===== src/rtl/eeprom_programmer.sv =====
// Streams a byte burst into an EEPROM, reading each cell back (3 cycles/byte minimum);
// the source is stalled by byte_ready, which is high only while waiting for the next byte.
module eeprom_programmer #(
    parameter int ADDR_W      = 10,
    parameter int EEPROM_SIZE = 1024
) (
    input  logic              clk,
    input  logic              reset,
    input  logic              start,
    input  logic [ADDR_W-1:0] base_addr,
    input  logic [ADDR_W:0]   length,
    input  logic [7:0]        byte_in,
    input  logic              byte_valid,
    output logic              byte_ready,
    output logic [7:0]        mem_data,
    output logic [ADDR_W-1:0] mem_addr,
    output logic              mem_ram_in,
    output logic              mem_ram_out,
    input  logic [7:0]        mem_q,
    output logic              busy,
    output logic              done,
    output logic              verify_err,
    output logic [ADDR_W-1:0] err_addr
);

    typedef enum logic [2:0] {
        IDLE,
        WAIT_BYTE,
        WRITE,
        VERIFY,
        FINISH
    } state_t;

    localparam logic [ADDR_W-1:0] ADDR_ONE  = {{(ADDR_W-1){1'b0}}, 1'b1};
    localparam logic [ADDR_W-1:0] ADDR_LAST = ADDR_W'(EEPROM_SIZE - 1);
    localparam logic [ADDR_W:0]   LEN_ONE   = {{ADDR_W{1'b0}}, 1'b1};

    state_t            state;
    state_t            state_nxt;
    logic [ADDR_W-1:0] addr_cnt;
    logic [ADDR_W:0]   remaining;

    always_comb begin
        state_nxt   = state;
        byte_ready  = 1'b0;
        mem_ram_in  = 1'b0;
        mem_ram_out = 1'b0;
        done        = 1'b0;
        busy        = (state != IDLE);
        case (state)
            IDLE: begin
                if (start) begin
                    state_nxt = (length == '0) ? FINISH : WAIT_BYTE;
                end
            end
            WAIT_BYTE: begin
                byte_ready = 1'b1;
                if (byte_valid) begin
                    state_nxt = WRITE;
                end
            end
            WRITE: begin
                mem_ram_in = 1'b1;
                state_nxt  = VERIFY;
            end
            VERIFY: begin
                mem_ram_out = 1'b1;
                state_nxt   = (remaining == LEN_ONE) ? FINISH : WAIT_BYTE;
            end
            FINISH: begin
                done      = 1'b1;
                state_nxt = IDLE;
            end
            default: state_nxt = IDLE;
        endcase
    end

    // mem_addr/mem_data are only reloaded when a byte is accepted, so the EEPROM
    // pins stay frozen while the counter advances between bytes.
    always_ff @(posedge clk) begin
        if (reset) begin
            state      <= IDLE;
            addr_cnt   <= '0;
            remaining  <= '0;
            mem_data   <= '0;
            mem_addr   <= '0;
            verify_err <= 1'b0;
            err_addr   <= '0;
        end else begin
            state <= state_nxt;
            case (state)
                IDLE: begin
                    if (start) begin
                        addr_cnt   <= base_addr;
                        remaining  <= length;
                        verify_err <= 1'b0;
                        err_addr   <= '0;
                    end
                end
                WAIT_BYTE: begin
                    if (byte_valid) begin
                        mem_data <= byte_in;
                        mem_addr <= addr_cnt;
                    end
                end
                VERIFY: begin
                    if ((mem_q != mem_data) && !verify_err) begin
                        verify_err <= 1'b1;
                        err_addr   <= mem_addr;
                    end
                    addr_cnt  <= (addr_cnt == ADDR_LAST) ? '0 : addr_cnt + ADDR_ONE;
                    remaining <= remaining - LEN_ONE;
                end
                default: ;
            endcase
        end
    end

endmodule


===== config.mk =====
export PLATFORM = ihp-sg13g2
export DESIGN_NAME = eeprom_programmer
export DESIGN_NICKNAME = d
export VERILOG_FILES = /design/src/rtl/eeprom_programmer.sv
export SDC_FILE = /design/constraint.sdc
export NUM_CORES = 1
export LEC_CHECK = 0
export BUFFER_PORTS_ARGS = -buffer_cell sg13g2_buf_2
export CAP_MARGIN = 10
export CELL_PAD_IN_SITES_DETAIL_PLACEMENT = 0
export CELL_PAD_IN_SITES_GLOBAL_PLACEMENT = 1
export CORE_MARGIN = 20
export CORE_UTILIZATION = 45
export DETAILED_ROUTE_END_ITERATION = 8
export HOLD_SLACK_MARGIN = 0.05
export PLACE_DENSITY = 0.94
export RECOVER_POWER = 100
export SLEW_MARGIN = 40
export SYNTH_ARGS = -nofsm -noshare
export SYNTH_HDL_FRONTEND = slang
export SYNTH_SLANG_ARGS = --single-unit
export TNS_END_PERCENT = 5

===== constraint.sdc =====
create_clock -name clk -period 2 [get_ports clk]
set_input_delay 0.6 -clock clk [delete_from_list [all_inputs] [get_ports clk]]
set_output_delay 0.6 -clock clk [all_outputs]
set_load 0.1 [all_outputs]

* Word level (Yosys, flattened, before mapping) *
Index checks and enable logic that the tools add are counted.

word-level totals
  register bits after elaboration = 53
  output and inout port bits = 34
  word-level logic and storage cells = 49

operators by class
  $add $sub $neg = 2
  equality and inequality tests = 10
  muxes and demuxes = 20
  reductions and logical operators = 10

operator list
  kind                                                 count
  two-way mux 10 bit                                   4
  one-hot mux 10 bit (2 select lines)                  2
  one-hot mux 11 bit (2 select lines)                  1
  two-way mux 3 bit                                    4
  one-hot mux 3 bit (4 select lines)                   1
  == test 11 x 1 -> 1 bit (second input constant)      1
  zero test 11 bit                                     1
  two-way mux 11 bit                                   1
  subtractor 11 x 1 -> 11 bit (second input constant)  1
  adder 10 x 1 -> 10 bit (second input constant)       1
  == test 10 bit (second input constant)               1
  inequality test 8 bit                                1
  == test 3 x 2 -> 1 bit (second input constant)       2
  two-way mux 1 bit                                    6
  inequality test 2 bit (second input constant)        3
  AND reduction 2 bit                                  3
  == test 3 x 1 -> 1 bit (second input constant)       1
  == test 3 bit (second input constant)                1
  zero test 3 bit                                      1
  AND reduction 3 bit                                  1
  nonzero test 3 bit                                   1
  one-hot mux 1 bit (2 select lines)                   1
  nonzero test 2 bit                                   1
  logical AND 1 bit                                    1
  zero test 1 bit                                      1

* Logic depth before layout (Yosys ltp) *
Gate-level depths: netlist (run 1).

  depth after elaboration = 4
  depth in mapped cells = 7
  depth with buffers taken out = 5

* Least setup slack after synthesis (run 1) *
Ideal clock, no wire load.

  path kind = flip-flop to flip-flop
  start point = register state[0]
  end point = register mem_data[3]
  data arrival time = 1,616 ps
  required time = 1,873 ps
  slack = 258 ps
  cell stages (with the launch flop) = 7
  buffers on the path = 1
  clock period less this slack = 1,742 ps
  cells stage by stage = dfrbpq_1 nor2b_1 nor2b_1 nand2_2 buf_2 nand2_1 a21oi_1

between the ends
  word-level cells in the longest chain between the ends = 2

RTL lines
  what                           line  source
  start, declared                38    state_t state;
  start signal, assigned         90    state <= state_nxt;
  == test 3 x 1 -> 1 bit         91    case (state)
  AND reduction 2 bit (no line)  -
  end signal, assigned           102   mem_data <= byte_in;
  end, declared                  15    output logic [7:0] mem_data,

Every way passes these cells.
A chain may end at the register's enable or synchronous reset.

* Worst setup path after layout (run 1) *
  start point = register state[0]
  end point = output port busy

between the ends
  word-level cells in the longest chain between the ends = 1

RTL lines
  what                line  source
  nonzero test 3 bit  49    busy = (state != IDLE);
  end, declared       20    output logic busy,

Every way passes these cells.

==> impl_metrics.toml, run 1 <==
[run_status]
status = "finished, final reports clean"

[global_route]
vias_in_the_first_global_route = 2566
maximum_number_of_pins_on_one_net_before_global_route_repair = 9
grt.overflow.total = 0
grt_busiest_layer = "Metal2"
global_route.usage.metal4 = 0
global_route.usage.total = 0.0674
first_pass_grt_wire_length_mm = 16.5
grt.metal3_usage = 0.0987
use_metal2 = 0.181
number_of_antenna_violations_at_the_first_check_in_global_routing = 0

[placement]
place_worst_setup_slack_ps = 256
dp_hpwl_mm = 8.52
gp_routability_congestion = 0.513
post_dp_cell_area_sq_um = 6120
place.detailed.instances = 459
numPortBuffers = 74

[clock_network]
post-cts-setup-buffer-count = 0
cts_buffer_depth = 2
ctsRootBufferMaster = "sg13g2_buf_4"
cts_tree = "done"
cts_num_sinks = 53
cts_repair_resize_count = 0
numCtsBuffers = 9
holdBufCountCts = 0
cts.reportedPaths.clkPinSlew_ps = 50
clk-insertion-delay-late_ps = 230
ctsHtreeMaxLevel = 3

[sta]
slew_viol_final = 0
setup-violations-final = 0
setup_repair_after_global_routing_missed_its_margin = "no"
final.setup.tns_ps = 0
relSlewSlack = 0.830
clock_skew_ps = 10.2
worst_slew_pin_slew_ps = 427
final_period_minus_worst_setup_slack_ps = 1770
finalHoldViolations = 0
final_critical_path_setup_slack_ps = 226
finalCritPeriodShare = 0.887
number_of_max_fanout_violations_in_the_final_report = 0
achievable-frequency_ghz = 0.564

[synth]
syn-mean-instance-area_sq_um = 15.5
synth_largest_area_cell = "sg13g2_dfrbpq_1"
ys_seq_elements = 53
synthFlopType = "sg13g2_dfrbpq_1"
yosysSeqAreaShare = 0.509
top_post_synthesis_cells_by_area = "sg13g2_dfrbpq_1, sg13g2_a21oi_1, sg13g2_nand2_1"
synth.yosys.warnings = 1
synth_top_cell_area_share = 0.509
library_cells_used_by_synthesis = 29
syn_area_sq_um = 5100
netlist_instances = 329

[worst_setup_path]
worstSetupStartpointType = "register"
cp_data_required_time_ps = 1400
critPathMaxStageDelay_ps = 320
worst_reg2reg_startpoint = "state[0]$_SDFFE_PP0P_"
setup.worst_path.end_class = "primary output"
cp_slowest_cell = "sg13g2_buf_1"
arrival_ps = 1170
startpoint = "state[0]$_SDFFE_PP0P_"
crit_fanout = 8
crit_chain = "nor3_1 > inv_1 > buf_1"
setup.worst_path.class = "reg2out"

[power_and_ir_drop]
power.static_leakage_nw = 310
power.switching_fraction = 0.212
p_comb_frac = 0.139
internal-power_mw = 1.77
switching_power_mw = 0.475
cell_area_power_density_nw_per_um2 = 362
clockPowerShare = 0.178
worst_ir_drop_vdd_v = 0.00559
power_frac_seq = 0.683

[die]
die_h_um = 146
core_area_sq_um = 10800
initial_core_util = 0.471
top_level_ports = 75
num_rows = 27
floorplan.die.width_um = 146
num_tap_cells = 0
die_area_sq_um = 21400

[final_layout]
area_growth_pct = 21.5
layout-drive-gt1-share = 0.110
design.final.nets = 511
n_antenna_cell = 0
post-route-cell-area_sq_um = 6200
final_cell_count_no_fill = 471
fillers = 620
post-route-util = 0.572

[worst_hold_path]
min-delay-path-class = "reg2reg"
hold_path_startpoint = "addr_cnt[8]$_SDFFE_PP0P_"

[detailed_routing]
wl_mm = 10.4
avgViaCountPerCell = 5.51
post-route-drc-count = 0
routed_wire_length_per_instance_um = 22.0
via_count = 2597
drt_pre_antenna_iters = 4
detailed_router_s_first_iteration_violation_count = 171
antenna_violating_nets_post_route = 0

[run]
cap_violations = 0
## worst paths after layout
check                                to  slack [ps]  depth (start not counted)
min            mem_addr[8]$_SDFFE_PP0P_         310                          2
min reg2reg    mem_addr[8]$_SDFFE_PP0P_         310                          2
max                                busy         230                          3
max reg2reg  remaining[10]$_SDFFE_PP0P_         440                          7
## synth_stat cells, types with 2 or more instances
cell / number
sg13g2_a21oi_1: 51
sg13g2_a21oi_2: 2
sg13g2_a221oi_1: 4
sg13g2_a22oi_1: 7
sg13g2_and2_1: 7
sg13g2_buf_1: 11
sg13g2_buf_2: 3
sg13g2_buf_4: 3
sg13g2_buf_8: 2
sg13g2_dfrbpq_1: 53
sg13g2_inv_1: 21
sg13g2_mux2_1: 4
sg13g2_nand2_1: 55
sg13g2_nand3_1: 17
sg13g2_nand3b_1: 2
sg13g2_nand4_1: 5
sg13g2_nor2_1: 17
sg13g2_nor2b_1: 9
sg13g2_nor3_1: 13
sg13g2_nor4_1: 6
sg13g2_o21ai_1: 10
sg13g2_or2_1: 12
sg13g2_xnor2_1: 9
## cells by family after synthesis
kind of cell	after synthesis	synth area share
compound gates	74	0.141
xor+xnor	9	0.0256
buf+inv	40	0.0612
flops	53	0.509
mux	4	0.0142
other cells	1	0.00142
simple gates	148	0.248
## flip-flops by register name, indices dropped and copies added, names as in the netlist
register,count
err_addr,10
remaining,11
mem_data,8
addr_cnt,10
state,3
verify_err,1
mem_addr,10
## cell usage in the layout, fill, tap and decap left out, types with 10 or more instances in the layout
master / instances
sg13g2_a21oi_1: 52
sg13g2_buf_1: 57
sg13g2_buf_2: 40
sg13g2_dfrbpq_1: 53
sg13g2_inv_1: 24
sg13g2_nand2_1: 55
sg13g2_nand3_1: 17
sg13g2_nor2_1: 17
sg13g2_nor3_1: 13
sg13g2_o21ai_1: 10
sg13g2_or2_1: 12
sg13g2_tiehi: 53
## per-layer routing
metal	wire, um	part of all wire
Metal4	442	0.043
Metal3	4260	0.41
Metal2	5650	0.55
Metal5	0	0
## worst max-delay path, delay by kind of cell (launching register included)
family / cells / cell delay [ps]
DFF: 1 / 250
buffers and inverters: 2 / 440
and+or+nand+nor: 1 / 260
## power by group through the flow
stage	logic, mW	registers [mW]	clock network, mW
final	0.312	1.53	0.400
after global routing	0.342	1.53	0.449
after CTS	0.317	1.53	0.417
after detailed placement	0.315	1.55	0
after global placement	0.309	1.55	0
after floorplan	0.197	1.58	0
## metrics by stage
step                      hold WS (ps)  total power, mW
after floorplan                    273             1.78
after global placement             283             1.86
after detailed placement           286             1.87
after CTS                          305             2.26
after global routing               325             2.33
final                              306             2.24
## final cells by class
class                           instances  area, sq um  area share
Tie cell                               53          385      0.0621
Timing Repair Buffer                   97          777       0.125
Inverter                               21          114      0.0184
Multi-Input combinational cell        235         2180       0.351
Clock buffer                            9          131      0.0211
Clock inverter                          3         16.3     0.00264
Sequential cell                        53         2600       0.419
Power figures use the tool's default switching activity.
==> inputs of run 2 (changes only) <==
--- a/config.mk
+++ b/config.mk
@@ -9,8 +9,9 @@
 export CAP_MARGIN = 10
 export CELL_PAD_IN_SITES_DETAIL_PLACEMENT = 0
 export CELL_PAD_IN_SITES_GLOBAL_PLACEMENT = 1
-export CORE_MARGIN = 20
+export CORE_MARGIN = 35
 export CORE_UTILIZATION = 45
+export CTS_BUF_LIST = sg13g2_buf_4 sg13g2_buf_8
 export DETAILED_ROUTE_END_ITERATION = 8
 export HOLD_SLACK_MARGIN = 0.05
 export PLACE_DENSITY = 0.94
==> run 2 against run 1 <==
Final area increased by 0.26%. Power decreased by 0.13%. Global-route usage decreased by 1.8 points. Count of clock-buffer cells in the layout unchanged. Via count decreased by 1.7%.
==> impl_metrics.toml, run 2 (synthesis gave the netlist of run 1 again) <==
[clock_network]
clk-insertion-delay-late_ps = 230
ctsHtreeMaxLevel = 3
cts_num_sinks = 53
cts_tree = "done"
holdBufCountCts = 0
numCtsBuffers = 9
ctsRootBufferMaster = "sg13g2_buf_4"
cts.reportedPaths.clkPinSlew_ps = 50
cts_repair_resize_count = 0
post-cts-setup-buffer-count = 0
cts_buffer_depth = 2

[detailed_routing]
detailed_router_s_first_iteration_violation_count = 119
antenna_violating_nets_post_route = 0
drt_pre_antenna_iters = 4
avgViaCountPerCell = 5.38
post-route-drc-count = 0
routed_wire_length_per_instance_um = 24.0
wl_mm = 11.4
via_count = 2552

[die]
top_level_ports = 75
die_h_um = 176
num_rows = 27
num_tap_cells = 0
floorplan.die.width_um = 176
die_area_sq_um = 31100
initial_core_util = 0.471
core_area_sq_um = 10800

[sta]
setup-violations-final = 0
finalHoldViolations = 0
relSlewSlack = 0.820
final_period_minus_worst_setup_slack_ps = 1760
final.setup.tns_ps = 0
number_of_max_fanout_violations_in_the_final_report = 0
achievable-frequency_ghz = 0.569
finalCritPeriodShare = 0.878
slew_viol_final = 0
setup_repair_after_global_routing_missed_its_margin = "no"
worst_slew_pin_slew_ps = 451
clock_skew_ps = 5.04

[global_route]
grt.overflow.total = 0
global_route.usage.total = 0.0490
maximum_number_of_pins_on_one_net_before_global_route_repair = 9
vias_in_the_first_global_route = 2609
first_pass_grt_wire_length_mm = 17.2
number_of_antenna_violations_at_the_first_check_in_global_routing = 0

[power_and_ir_drop]
worst_ir_drop_vdd_v = 0.00445
finalPower_mw = 2.24
cell_area_power_density_nw_per_um2 = 360
power.static_leakage_nw = 301

[final_layout]
largest_reg_flops = 11
area.sequential_sq_um = 2600
layout-drive-gt1-share = 0.105
n_antenna_cell = 0
final_cell_mix = "sg13g2_buf_1, sg13g2_nand2_1, sg13g2_dfrbpq_1, sg13g2_tiehi, sg13g2_a21oi_1"
fillers = 649
registers.top_by_ff_count = "remaining"
layout.cells.most_common = "sg13g2_buf_1"
design.final.nets = 514
multi_input_area_sq_um = 2170
area_growth_pct = 21.9

[placement]
gp_routability_congestion = 0.508
numPortBuffers = 74
dp_hpwl_mm = 9.56

[worst_hold_path]
min-delay-path-class = "reg2reg"
worstHoldPathCells = 2

[worst_setup_path]
setup.worst_path.end_class = "primary output"
cp_data_required_time_ps = 1400
crit_chain = "nand3b_1 > inv_1 > buf_1"
critPathMaxStageDelay_ps = 390
reg2regPathDepth = 7
setup.worst_path.class = "reg2out"
arrival_ps = 1160
worstSetupStartpointType = "register"
crit_fanout = 8
cp_slowest_cell = "sg13g2_buf_1"

[run_status]
status = "finished, final reports clean"

[run]
cap_violations = 0
## run 2: area by class of cell
cell class	instances	share of cell area
clock inverter	3	0.00263
clock buffer	9	0.0210
sequential	53	0.418
timing repair buffer	100	0.128
multi-input combinational	235	0.350
tie	53	0.0619
inverter	21	0.0184
## run 2: where the power goes
part	internal (mW)	switching, mW
Combinational	0.0983	0.215
Sequential	1.50	0.0333
Clock	0.171	0.223
Total	1.77	0.472
## run 2: critical path, delay by kind of cell (launching register included)
| kind | cells | cell delay [ps] |
|---|---|---|
| AND/OR/NAND/NOR | 1 | 130 |
| buffers and inverters | 2 | 540 |
| flip-flops | 1 | 270 |
## run 2: path summary, 6_finish.rpt
kind / startpoint / end / slack (ps)
setup / recovery: state[0]$_SDFFE_PP0P_ / mem_ram_out / 240
hold / removal: addr_cnt[8]$_SDFFE_PP0P_ / mem_addr[8]$_SDFFE_PP0P_ / 300
setup reg to reg: state[0]$_SDFFE_PP0P_ / remaining[8]$_SDFFE_PP0P_ / 460
hold reg to reg: addr_cnt[8]$_SDFFE_PP0P_ / mem_addr[8]$_SDFFE_PP0P_ / 300
## run 2: metrics by stage
stage | hold WS [ps] | utilization | std cells | instance area [sq um] | setup slack, ps
2_1_floorplan | 273 | - | 381 | 5480 | 258
3_3_place_gp | 285 | 0.567 | 462 | 6140 | 317
3_5_place_dp | 281 | 0.567 | 462 | 6140 | 270
4_1_cts | 296 | 0.581 | 474 | 6290 | 258
5_1_grt | 318 | 0.574 | 474 | 6210 | 109
6_report | 298 | 0.574 | 474 | 6210 | 244
## run 2: per-layer routing
layer,wire length (um),global-route usage,vias up
Metal1,-,-,1394
Metal2,6310,0.126,1108
Metal3,4800,0.0749,50
Metal4,268,0,0
Metal5,0,0,-
